[config.mk]
export PLATFORM = ihp-sg13g2
export DESIGN_NAME = pc_redirect_ctrl
export DESIGN_NICKNAME = d
export VERILOG_FILES = /design/src/rtl/pc_redirect_ctrl.sv
export SDC_FILE = /design/constraint.sdc
export NUM_CORES = 1
export LEC_CHECK = 0
export BUFFER_PORTS_ARGS = -buffer_cell sg13g2_buf_4
export CAP_MARGIN = 20
export CORE_MARGIN = 20
export CORE_UTILIZATION = 35
export CTS_CLUSTER_SIZE = 4
export DETAILED_ROUTE_END_ITERATION = 12
export PLACE_DENSITY_LB_ADDON = 0.2
export RECOVER_POWER = 50
export SYNTH_ARGS = -nofsm -noshare
export SYNTH_HDL_FRONTEND = slang
export SYNTH_SLANG_ARGS = --single-unit
[constraint.sdc]
create_clock -name clk -period 4.62 [get_ports clk]
set_input_delay 0.924 -clock clk [delete_from_list [all_inputs] [get_ports clk]]
set_output_delay 0.924 -clock clk [all_outputs]
set_load 0.05 [all_outputs]
[src/rtl/pc_redirect_ctrl.sv]
// pc_redirect_ctrl: arbitrates exception/branch/jump/panic redirects into the PC,
// defers a redirect while fetch is stalled, flushes IF/ID after every redirect
// and counts issued redirects with a saturating counter.
module pc_redirect_ctrl #(
  parameter int FLUSH_CYCLES = 2,
  parameter int CNT_W        = 16
) (
  input  logic             clk,
  input  logic             reset,
  input  logic             exc_req,
  input  logic [31:0]      exc_target,
  input  logic             br_req,
  input  logic [31:0]      br_target,
  input  logic             jmp_req,
  input  logic [31:0]      jmp_target,
  input  logic             panic_req,
  input  logic             fetch_stall,
  input  logic             hazard_stall,
  output logic             pc_exception,
  output logic [31:0]      pc_exception_target,
  output logic             pc_branch,
  output logic [31:0]      pc_branch_target,
  output logic             pc_jump,
  output logic [31:0]      pc_jump_target,
  output logic             pc_panic,
  output logic             pc_stall,
  output logic             flush,
  output logic             busy,
  output logic [CNT_W-1:0] redirect_cnt
);

  typedef enum logic [1:0] {IDLE, PEND, FLUSH} state_t;
  typedef enum logic [2:0] {
    K_NONE = 3'd0, K_PANIC = 3'd1, K_JUMP = 3'd2, K_BRANCH = 3'd3, K_EXC = 3'd4
  } kind_t;

  localparam logic [3:0] FLUSH_LOAD = 4'(FLUSH_CYCLES);

  state_t            state_q, state_d;
  kind_t             pend_kind_q, pend_kind_d;
  logic [31:0]       pend_target_q, pend_target_d;
  logic [3:0]        flush_cnt_q, flush_cnt_d;
  logic [CNT_W-1:0]  redirect_cnt_q, redirect_cnt_d;

  kind_t             req_kind;
  logic [31:0]       req_target;
  logic              issue;
  kind_t             issue_kind;
  logic [31:0]       issue_target;
  logic              stall_raw;

  // Fixed-priority pick of the highest-ranked request this cycle
  always_comb begin
    req_kind   = K_NONE;
    req_target = '0;
    if (exc_req) begin
      req_kind   = K_EXC;
      req_target = exc_target;
    end else if (br_req) begin
      req_kind   = K_BRANCH;
      req_target = br_target;
    end else if (jmp_req) begin
      req_kind   = K_JUMP;
      req_target = jmp_target;
    end else if (panic_req) begin
      req_kind   = K_PANIC;
      req_target = '0;
    end
  end

  // Next-state, pending-register and issue decisions for the redirect sequencer
  always_comb begin
    state_d        = state_q;
    pend_kind_d    = pend_kind_q;
    pend_target_d  = pend_target_q;
    flush_cnt_d    = flush_cnt_q;
    redirect_cnt_d = redirect_cnt_q;
    issue          = 1'b0;
    issue_kind     = K_NONE;
    issue_target   = '0;
    stall_raw      = fetch_stall | hazard_stall;
    case (state_q)
      IDLE: begin
        if (req_kind != K_NONE) begin
          if (!fetch_stall) begin
            issue        = 1'b1;
            issue_kind   = req_kind;
            issue_target = req_target;
            state_d      = FLUSH;
            flush_cnt_d  = FLUSH_LOAD;
          end else begin
            pend_kind_d   = req_kind;
            pend_target_d = req_target;
            state_d       = PEND;
          end
        end
      end
      PEND: begin
        stall_raw = 1'b1;
        if (!fetch_stall) begin
          issue         = 1'b1;
          issue_kind    = pend_kind_q;
          issue_target  = pend_target_q;
          pend_kind_d   = K_NONE;
          pend_target_d = '0;
          state_d       = FLUSH;
          flush_cnt_d   = FLUSH_LOAD;
        end else if (req_kind > pend_kind_q) begin
          pend_kind_d   = req_kind;
          pend_target_d = req_target;
        end
      end
      FLUSH: begin
        if (exc_req) begin
          if (!fetch_stall) begin
            issue        = 1'b1;
            issue_kind   = K_EXC;
            issue_target = exc_target;
            flush_cnt_d  = FLUSH_LOAD;
          end else begin
            pend_kind_d   = K_EXC;
            pend_target_d = exc_target;
            flush_cnt_d   = '0;
            state_d       = PEND;
          end
        end else begin
          flush_cnt_d = flush_cnt_q - 4'd1;
          if (flush_cnt_q == 4'd1) begin
            state_d = IDLE;
          end
        end
      end
      default: begin
        state_d = IDLE;
      end
    endcase
    if (issue) begin
      stall_raw = 1'b0;
      if (!(&redirect_cnt_q)) begin
        redirect_cnt_d = redirect_cnt_q + CNT_W'(1);
      end
    end
  end

  // Decode the issued redirect onto the PC strobes; everything is forced low during reset
  always_comb begin
    pc_exception        = 1'b0;
    pc_exception_target = '0;
    pc_branch           = 1'b0;
    pc_branch_target    = '0;
    pc_jump             = 1'b0;
    pc_jump_target      = '0;
    pc_panic            = 1'b0;
    pc_stall            = 1'b0;
    flush               = 1'b0;
    busy                = 1'b0;
    if (!reset) begin
      pc_stall = stall_raw;
      flush    = (state_q == FLUSH);
      busy     = (state_q == FLUSH) || (state_q == PEND);
      if (issue) begin
        case (issue_kind)
          K_EXC: begin
            pc_exception        = 1'b1;
            pc_exception_target = issue_target;
          end
          K_BRANCH: begin
            pc_branch        = 1'b1;
            pc_branch_target = issue_target;
          end
          K_JUMP: begin
            pc_jump        = 1'b1;
            pc_jump_target = issue_target;
          end
          K_PANIC: pc_panic = 1'b1;
          default: ;
        endcase
      end
    end
  end

  assign redirect_cnt = redirect_cnt_q;

  // Sequencer state, pending redirect, flush countdown and redirect counter
  always_ff @(posedge clk or posedge reset) begin
    if (reset) begin
      state_q        <= IDLE;
      pend_kind_q    <= K_NONE;
      pend_target_q  <= '0;
      flush_cnt_q    <= '0;
      redirect_cnt_q <= '0;
    end else begin
      state_q        <= state_d;
      pend_kind_q    <= pend_kind_d;
      pend_target_q  <= pend_target_d;
      flush_cnt_q    <= flush_cnt_d;
      redirect_cnt_q <= redirect_cnt_d;
    end
  end

endmodule

### After elaboration in Yosys (flattened, before gate mapping)

Cells that the tools add are included.

* ROM bits: 0
* bits in registers: 57
* RAM bits: 0
* memories kept: 0
* bits in latches: 0

* $lt $le $gt $ge: 1
* add/subtract/negate cells: 2
* bitwise logic cells: 2
* equality and inequality tests: 15
* reduce and logical (&&, ||, !) cells: 9
* $mul: 0
* div/mod/pow operators: 0
* mux-type cells: 75
* shift operators: 0

Operators with widths (number)
* $mux 32: 23
* $pmux 32 s3: 2
* $mux 3: 12
* $mux 1: 21
* $mux 2: 9
* $pmux 3 s3: 2
* $add 16x1->16 const B: 1
* $reduce_and 16->1: 1
* $mux 4: 3
* $pmux 4 s3: 1
* $ne 2x2->1 const B: 5
* $ne 3x3->1 const B: 3
* $eq 3x2->1 const B: 2
* $pmux 2 s3: 1
* $reduce_and 6->1: 1
* $reduce_bool 3->1: 2
* $eq 4x1->1 const B: 1
* $reduce_and 2->1: 2
* $reduce_and 4->1: 1
* $sub 4x1->4 const B: 1
* $eq 3x1->1 const B: 1
* $eq 3x3->1 const B: 1
* $gt 3x3->1: 1
* $pmux 1 s3: 1
* other kinds (6): 6

### Longest topological paths before layout

Gate-level depths: netlist of the first run.

* depth after elaboration: 11
* gate-level depth with buffers: 9
* gate-level depth less buffers: 5

### Least setup slack after synthesis of the first run

No wires, ideal clock.

* kind: input to output
* from: input reset
* to: output pc_exception_target[10]
* arrival time: 2.574 ns
* buffers on the path: 2
* required time: 3.696 ns
* slack: 1.122 ns
* stages on the path: 5
* cells stage by stage: inv_1 -> nand4_1 -> buf_2 -> buf_4 -> nor2_1

* cells in the longest elaborated chain, start to end: 1

RTL lines
* start: declaration: RTL line 9 `input logic reset,`
* $mux 32: RTL line 157 `if (!reset) begin`
* end: declaration: RTL line 20 `output logic [31:0] pc_exception_target,`

Every way passes these cells.

### Worst setup path after layout of the first run

* from: input exc_req
* to: output pc_jump_target[8]

* cells in the longest elaborated chain, start to end: 8

RTL lines
* start: declaration: RTL line 10 `input logic exc_req,`
* $mux 3: RTL line 56 `if (exc_req) begin`
* $reduce_bool 3->1 or $mux 3 (tied branches): RTL line 84, 85
* $mux 3: RTL line 84 `if (req_kind != K_NONE) begin`
* $pmux 3 s3: RTL line 82 `case (state_q)`
* $eq 3x2->1: RTL line 162 `case (issue_kind)`
* $mux 32: RTL line 162
* $mux 32 *: RTL line 161 `if (issue) begin`
* $mux 32 *: RTL line 157
* end: declaration: RTL line 24 `output logic [31:0] pc_jump_target,`

Every way passes the cells marked *; elsewhere a longest branch is shown, timed or not.

==> out/metrics.cfg, run 1 <==
[status]
status = finished, violations left
violations = max-fanout violations

[synth]
avgSynthCellArea_um2 = 13.5
synthSimpleGateAreaFrac_pct = 30.7
synth.largest_area_cell = dfrbpq_1
ys_seq_area_share_pct = 33.0
ys_types = 31
synth.area.top_cells = dfrbpq_1, nor2_1, a221oi_1
syn_area_um2 = 8460
ys_ff_latch = 57
synth_compound_area_share_pct = 17.4
synth_comb_area_leader = simple AND/OR/NAND/NOR gates
ys.flop_type = dfrbpq_1
syn_nets = 728
synthXorXnorAreaFrac_pct = 2.75
yosysWarnings = 1
netlist.area_leader.share_pct = 33.0
synthMuxAreaShare_pct = 7.73
synthCells = 624
synth_common_cells = nor2_1, nand2_1, a221oi_1, nand2b_1, dfrbpq_1
yosysMostFrequentCell = nor2_1

[clocking]
cts_resized = 0
clk_pin_slew_ns = 0.03
cts_made_buffers = 17
cts_setup_buffers = 0
cts.sinks = 57
cts_tree = done
cts_hold_repair.buffers = 0
clockBufferDepth = 2
htree_levels = 4
cts_root_buf = buf_8
clk_latency_ns = 0.29

[setup_path]
critPathArrivalTime_ns = 2.83
path_delay_family = buffers and inverters
crit_chain = buf_1, buf_1, buf_1, buf_1, buf_1, buf_1, buf_1, buf_1, nand2b_1, nand2_1, nor2_1, a221oi_1, nor2_1, buf_4
startpoint_type = primary input
cp_max_fo = 8
cp.required_ns = 3.70
worst_path_largest_cell_delay_ns = 0.20
path_buf_inv = 9
crit_top_cell = buf_1
path_class = in2out
crit_slowest_cell = buf_1
endpoint_kind = primary output
rrSetupSlack_ns = 2.46

[detailed_routing]
avgViaCountPerCell = 5.94
wl_per_cell_um = 30.1
vias = 5255
drt_wl_total_um = 26600
drc_errors = 0
drtAntennaViolNets = 0
drt_iter0_drc = 387
dr.pass1.iters = 4

[die]
dieArea_um2 = 38200
die_w_um = 195
coreArea_um2 = 23400
die_y_um = 195
ioPinCount = 223
start_util_pct = 36.1
taps = 0
rows = 40

[cells_and_area]
drive_above_1_share_pct = 24.8
synthToLayoutAreaGrowth_pct = 44.2
diodes = 0
fin_nets = 983
design_area_um2 = 12200

[placed_design]
dpl.hpwl_um = 22500
port_buffers = 222
placed_area_um2 = 11600
place_congestion = 0.642

[sta]
rsz0062_at_grt = no
max_slew.worst_pin.slew_ns = 0.536
timing.slew.headroom_pct = 78.6
drv_fanout = 1
period_share_pct = 81.3
maxClockFrequency_mhz = 266
hold_viol = 0
finalSetupViolCount = 0
fin_skew_ns = 0.00722
fin_setup_tns_ns = 0
slew_viol_final = 0
fin_crit_ns = 3.76

[global_route]
grt_max_degree = 17
grt_pass1_vias = 5578
gr-usage-all-layers_pct = 9.30
antenna_found_initial = 0
grt_overflow = 0
grt_pass1_wl_um = 40600

[pwr]
p_leak_nw = 792
power.density_cell_area_nw_per_um2 = 177
vdd_drop_max_v = 0.00312

[run]
maxCapViolations = 0

[worst_hold_path]
hold_path.class = reg2reg

[flip-flops by register name (all words and copies together), names as in the netlist]
name / flops
redirect_cnt: 16
pend_kind_q: 3
flush_cnt_q: 4
pend_target_q: 32
state_q: 2
[layout by cell type (no fill, tap or decap), types with 3 or more instances in the layout]
cell type / count
dfrbpq_1: 57
a21oi_1: 6
a21o_1: 3
a22oi_1: 4
nand2_1: 74
nand4_1: 6
buf_4: 200
or2_1: 3
buf_16: 16
nor2b_1: 3
nand3b_1: 3
nor4_1: 4
xor2_1: 5
nand3_1: 5
a221oi_1: 67
and3_1: 3
nor3_1: 5
and2_1: 3
mux2_1: 36
buf_1: 94
xnor2_1: 11
o21ai_1: 40
inv_1: 24
nor2_1: 139
nand2b_1: 68
[cell type report]
cell class | count | area, µm²
Fill cell | 1390 | 11200
Multi-Input combinational cell | 492 | 4940
Timing Repair Buffer | 294 | 3590
Sequential cell | 57 | 2790
Clock buffer | 17 | 749
Inverter | 17 | 92.5
Clock inverter | 7 | 38.1
[routing by layer]
| layer | routed length, µm | GRT usage (%) |
|---|---|---|
| Metal2 | 13900 | 23.1 |
| Metal3 | 12200 | 15.0 |
| Metal5 | 0 | 0 |
| Metal4 | 463 | 0 |
[per-stage QoR]
step	util, %	worst slack, ns	hold WS [ns]	instances	power [mW]
2_1_floorplan	-	1.12	0.297	624	1.29
3_3_place_gp	49.4	1.02	0.285	860	1.45
6_report	52.0	0.862	0.303	884	2.16
5_1_grt	52.0	0.658	0.317	884	2.25
3_5_place_dp	49.4	0.909	0.301	860	1.47
4_1_cts	52.8	0.898	0.310	884	2.19
[power breakdown]
group,switching (mW),internal (mW)
sequential,0.0719,0.878
combinational,0.270,0.221
clock,0.196,0.521
total,0.538,1.62
[final timing paths]
path / startpoint / end / cells past startpoint
setup / recovery: exc_req / pc_jump_target[8] / 14
hold / removal: redirect_cnt[11] / redirect_cnt[11] / 1
setup reg to reg: state_q[0] / pend_target_q[5] / 9
hold reg to reg: redirect_cnt[11] / redirect_cnt[11] / 1
max in group asynchronous: reset / pend_target_q[7] / 6
min in group asynchronous: reset / redirect_cnt[3] / 3
[logic make-up (layout without fill, tap and decap cells)]
group                  count (synthesis)  count (layout)
AO/OA/AOI/OAI                        120             120
XOR/XNOR                              16              16
buffers and inverters                 75             335
flip-flops                            57              57
multiplexers                          36              36
AND/OR/NAND/NOR                      320             320
(Power assumes the default switching activity.)
==> inputs of run 2 (changes only) <==
==> constraint.sdc (replaced) <==
create_clock -name clk -period 3.3 [get_ports clk]
set_input_delay 0.66 -clock clk [delete_from_list [all_inputs] [get_ports clk]]
set_output_delay 0.66 -clock clk [all_outputs]
set_load 0.05 [all_outputs]
==> out/metrics.cfg, run 2 (same netlist as run 1, synthesis figures left out) <==
[status]
status = finished, violations left
violations = max-fanout violations

[pwr]
vdd_drop_max_v = 0.00339  ; +8.8%
p_leak_nw = 798  ; +0.72%
power.density_cell_area_nw_per_um2 = 248  ; +40%

[detailed_routing]
dr.pass1.iters = 4  ; unchanged
drtAntennaViolNets = 0  ; unchanged
wl_per_cell_um = 30.8  ; +2.4%
drt_wl_total_um = 27400  ; +3.2%
vias = 5360  ; +2.0%
drc_errors = 0  ; unchanged
avgViaCountPerCell = 6.02  ; +1.2%
drt_iter0_drc = 331  ; -14%

[sta]
maxClockFrequency_mhz = 352
fin_skew_ns = 0.0133  ; +0.00610 ns
hold_slack_ns = 0.287  ; -0.0161 ns
slew_viol_final = 0  ; unchanged
rsz0062_at_grt = no
max_slew.worst_pin.slew_ns = 0.432  ; -0.104 ns
hold_viol = 0  ; unchanged
fin_setup_tns_ns = 0  ; unchanged
drv_fanout = 1  ; unchanged
fin_crit_ns = 2.84
timing.slew.headroom_pct = 82.8  ; +4.1 points
finalSetupViolCount = 0  ; unchanged
period_share_pct = 86.0

[clocking]
cts_root_buf = buf_8
clk_latency_ns = 0.30  ; about the same
cts_made_buffers = 17  ; unchanged
htree_levels = 4  ; unchanged
clk_pin_slew_ns = 0.03  ; about the same
clockBufferDepth = 2  ; unchanged
cts_tree = done
cts_setup_buffers = 0  ; unchanged
cts_hold_repair.buffers = 0  ; unchanged
cts.sinks = 57  ; unchanged
cts_resized = 0  ; unchanged

[setup_path]
cp.required_ns = 2.64  ; -1.06 ns
path_class = in2out
critPathArrivalTime_ns = 2.18  ; -0.65 ns
crit_slowest_cell = nor3_2
startpoint_type = primary input
crit_chain = buf_1, buf_1, nor3_2, a22oi_1, nand3b_1, buf_1, buf_1, nor2_1, buf_4
endpoint_kind = primary output
path_buf_inv = 5  ; -4
crit_top_cell = buf_1
worst_path_largest_cell_delay_ns = 0.25  ; +0.05 ns
path_delay_family = buffers and inverters
cp_max_fo = 8  ; unchanged

[placed_design]
port_buffers = 222  ; unchanged
place_congestion = 0.645  ; +0.45%
dpl.hpwl_um = 23000  ; +2.3%

[cells_and_area]
fin_util_pct = 52.3  ; +0.29 points
synthToLayoutAreaGrowth_pct = 45.1
largest_register_ffs = 32  ; unchanged
fin_nets = 990  ; +0.71%
mostFrequentLayoutCells = buf_4, nor2_1, buf_1
fillers = 1367  ; -1.7%
diodes = 0  ; unchanged
drive_above_1_share_pct = 25.0  ; +0.25 points
regMostFlops = pend_target_q
final_common_cell = buf_4

[global_route]
grt_pass1_vias = 5525  ; -0.95%
antenna_found_initial = 0  ; unchanged
grt_max_degree = 17  ; unchanged
grt_pass1_wl_um = 41200  ; +1.5%
gr-usage-all-layers_pct = 9.51  ; +0.21 points
grt_overflow = 0  ; unchanged

[die]
ioPinCount = 223  ; unchanged
coreArea_um2 = 23400  ; unchanged
start_util_pct = 36.1  ; unchanged
taps = 0  ; unchanged
die_w_um = 195  ; unchanged
rows = 40  ; unchanged
die_y_um = 195  ; unchanged
dieArea_um2 = 38200  ; unchanged

[run]
maxCapViolations = 0  ; unchanged

[worst_hold_path]
hold_path.class = reg2reg

[run 2: cell count changes in the layout (fill, tap and decap cells not counted), sizes merged]
cell	change
buf	+7
[run 2: final cells by class]
cell class,count,area (µm²),area share [%]
flip-flops and latches,57,2790,22.8
multi-input cells,492,4940,40.3
clock inverters,7,38.1,0.311
clock buffers,17,749,6.11
inverters,17,92.5,0.754
repair buffers,301,3650,29.8
[run 2: power breakdown]
part           switching (mW)  internal [mW]
logic                   0.383          0.312
registers               0.105           1.23
clock network           0.279          0.730
total                   0.766           2.27
[run 2: worst paths after layout]
check,from,to,slack [ns],cells past startpoint
setup / recovery,fetch_stall,pc_branch_target[29],0.46,9
hold / removal,redirect_cnt[7],redirect_cnt[7],0.29,1
setup reg to reg,state_q[1],pend_target_q[21],1.43,8
hold reg to reg,redirect_cnt[7],redirect_cnt[7],0.29,1
max in group asynchronous,reset,pend_target_q[31],1.42,6
min in group asynchronous,reset,redirect_cnt[0],0.82,2
[run 2: routing by layer]
| layer | wire (µm) | track usage [%] | vias to the layer above |
|---|---|---|---|
| Metal5 | 0 | 0 | - |
| Metal1 | - | - | 2738 |
| Metal2 | 14400 | 23.9 | 2468 |
| Metal3 | 12200 | 15.1 | 154 |
| Metal4 | 886 | 0 | 0 |
[run 2: stage by stage]
stage	worst slack, ns	cells	instance area, µm²	power (mW)
2_1_floorplan	0.330	624	8460	1.80
3_3_place_gp	0.552	867	11600	2.04
3_5_place_dp	0.490	867	11600	2.06
4_1_cts	0.490	891	12400	3.09
5_1_grt	0.254	891	12300	3.16
6_report	0.461	891	12300	3.04
==> inputs of run 3 (changes only) <==
==> constraint.sdc (replaced) <==
create_clock -name clk -period 2.9 [get_ports clk]
set_input_delay 0.58 -clock clk [delete_from_list [all_inputs] [get_ports clk]]
set_output_delay 0.58 -clock clk [all_outputs]
set_load 0.05 [all_outputs]
==> out/metrics.cfg, run 3 (same netlist as run 1, synthesis figures left out) <==
[sta]
hold_slack_ns = 0.298  ; +0.0106 ns
drv_fanout = 1  ; unchanged
max_slew.worst_pin.slew_ns = 0.468  ; +0.0353 ns
period_share_pct = 93.1
fin_skew_ns = 0.00745  ; -0.00588 ns
maxClockFrequency_mhz = 370
fin_setup_tns_ns = 0  ; unchanged
slew_viol_final = 0  ; unchanged
fin_crit_ns = 2.70
hold_viol = 0  ; unchanged
timing.slew.headroom_pct = 81.4  ; -1.4 points
layout_setup_ws_ns = 0.200  ; -0.261 ns
rsz0062_at_grt = no
finalSetupViolCount = 0  ; unchanged

[setup_path]
r2r_cells = 9  ; +1
cp.required_ns = 2.32  ; -0.32 ns
crit_top_cell = buf_1
path_class = in2out
crit_slowest_cell = buf_1
cp_max_fo = 8  ; unchanged
path_buf_inv = 5  ; unchanged
crit_chain = buf_1, or2_1, nor2_1, buf_1, buf_1, buf_1, a221oi_1, nor2_1, buf_4
startpoint_type = primary input
path_delay_family = buffers and inverters
endpoint_kind = primary output
critPathArrivalTime_ns = 2.12  ; -0.06 ns
worst_path_largest_cell_delay_ns = 0.23  ; -0.02 ns
crit_cells = 9  ; unchanged

[die]
start_util_pct = 36.1  ; unchanged
coreArea_um2 = 23400  ; unchanged
die_w_um = 195  ; unchanged
taps = 0  ; unchanged
dieArea_um2 = 38200  ; unchanged
rows = 40  ; unchanged
die_y_um = 195  ; unchanged
ioPinCount = 223  ; unchanged

[worst_hold_path]
min_delay_path_depth = 1  ; unchanged
hold_path.class = reg2reg

[global_route]
gr-usage-all-layers_pct = 9.45  ; -0.063 points
antenna_found_initial = 0  ; unchanged
grt_overflow = 0  ; unchanged
grt_max_degree = 17  ; unchanged
grt_pass1_wl_um = 40900  ; -0.79%
grt_pass1_vias = 5597  ; +1.3%

[placed_design]
port_buffers = 222  ; unchanged
dp_cells = 871  ; +0.46%
dp_slack_ns = 0.259  ; -0.231 ns
place_congestion = 0.645  ; about the same
dpl.hpwl_um = 22700  ; -1.1%

[clocking]
cts_resized = 0  ; unchanged
cts_made_buffers = 17  ; unchanged
clk_pin_slew_ns = 0.03  ; about the same
htree_levels = 4  ; unchanged
cts_hold_repair.buffers = 0  ; unchanged
cts_root_buf = buf_8
cts_setup_buffers = 0  ; unchanged
cts_tree = done
clk_latency_ns = 0.29  ; about the same
clockBufferDepth = 2  ; unchanged
cts.sinks = 57  ; unchanged

[pwr]
vdd_drop_max_v = 0.00696  ; +110%
finalPower_mw = 3.44  ; +13%
p_leak_nw = 794  ; -0.48%
power.density_cell_area_nw_per_um2 = 280  ; +13%

[cells_and_area]
final_common_cell = buf_4
final_cells = 895  ; +0.45%
drive_above_1_share_pct = 25.4  ; +0.34 points
fin_nets = 994  ; +0.40%
regMostFlops = pend_target_q
largest_register_ffs = 32  ; unchanged
diodes = 0  ; unchanged
synthToLayoutAreaGrowth_pct = 45.6
mostFrequentLayoutCells = buf_4, nor2_1, buf_1
fillers = 1359  ; -0.59%

[detailed_routing]
drt-metal2-wl_um = 14100  ; -1.8%
vias = 5359  ; -0.019%
wl_per_cell_um = 30.1  ; -2.1%
avgViaCountPerCell = 5.99  ; -0.47%
drc_errors = 0  ; unchanged
drt_wl_total_um = 27000  ; -1.6%
dr.pass1.iters = 4  ; unchanged
drt_iter0_drc = 311  ; -6.0%
wl_metal3_um = 12100  ; -0.48%
metal4_length_um = 750  ; -15%
drtAntennaViolNets = 0  ; unchanged

[run]
maxCapViolations = 0  ; unchanged

[status]
status = finished, violations left
violations = max-fanout violations

-- run 3: cell types whose count changed in the layout (fill, tap and decap cells not counted), sizes merged --
cell / before / now
buf: 318 / 322
-- run 3: path summary, 6_finish.rpt --
| check | slack, ns | to | startpoint |
|---|---|---|---|
| hold reg to reg | 0.30 | redirect_cnt[11] | redirect_cnt[11] |
| min in group asynchronous | 0.66 | pend_kind_q[2] | reset |
| max in group asynchronous | 1.48 | pend_target_q[16] | reset |
| setup / recovery | 0.20 | pc_jump_target[10] | fetch_stall |
| setup reg to reg | 0.86 | pend_target_q[17] | state_q[1] |
| hold / removal | 0.30 | redirect_cnt[11] | redirect_cnt[11] |
-- run 3: through the flow --
stage | instance area (µm²) | util [%]
6_report | 12300 | 52.5
5_1_grt | 12300 | 52.5
4_1_cts | 12500 | 53.2
3_5_place_dp | 11700 | 49.8
3_3_place_gp | 11700 | 49.8
2_1_floorplan | 8460 | -
-- run 3: worst reg2reg max path, delay by kind of cell, from the launching register on --
kind	cells	stage delay (ns)
AO/OA/AOI/OAI	1	0.12
buffers and inverters	4	0.88
flip-flops	1	0.20
multiplexers	1	0.13
AND/OR/NAND/NOR	3	0.60
-- run 3: where the power goes --
group / internal [mW] / switching [mW]
clock network: 0.830 / 0.303
registers: 1.40 / 0.119
logic: 0.359 / 0.432
total: 2.59 / 0.854
-- run 3: final cells by class --
type | instances | area, µm² | area share [%]
multi-input combinational | 492 | 4940 | 40.1
inverter | 17 | 92.5 | 0.752
clock buffer | 17 | 749 | 6.09
timing repair buffer | 305 | 3700 | 30.0
clock inverter | 7 | 38.1 | 0.310
sequential | 57 | 2790 | 22.7
-- run 3: metal layers --
metal / vias to the layer above / share of wire (%) / GRT usage, %
Metal5: - / 0 / 0
Metal4: 0 / 2.8 / 0
Metal2: 2494 / 52 / 23.7
Metal1: 2754 / - / -
Metal3: 111 / 45 / 15.1
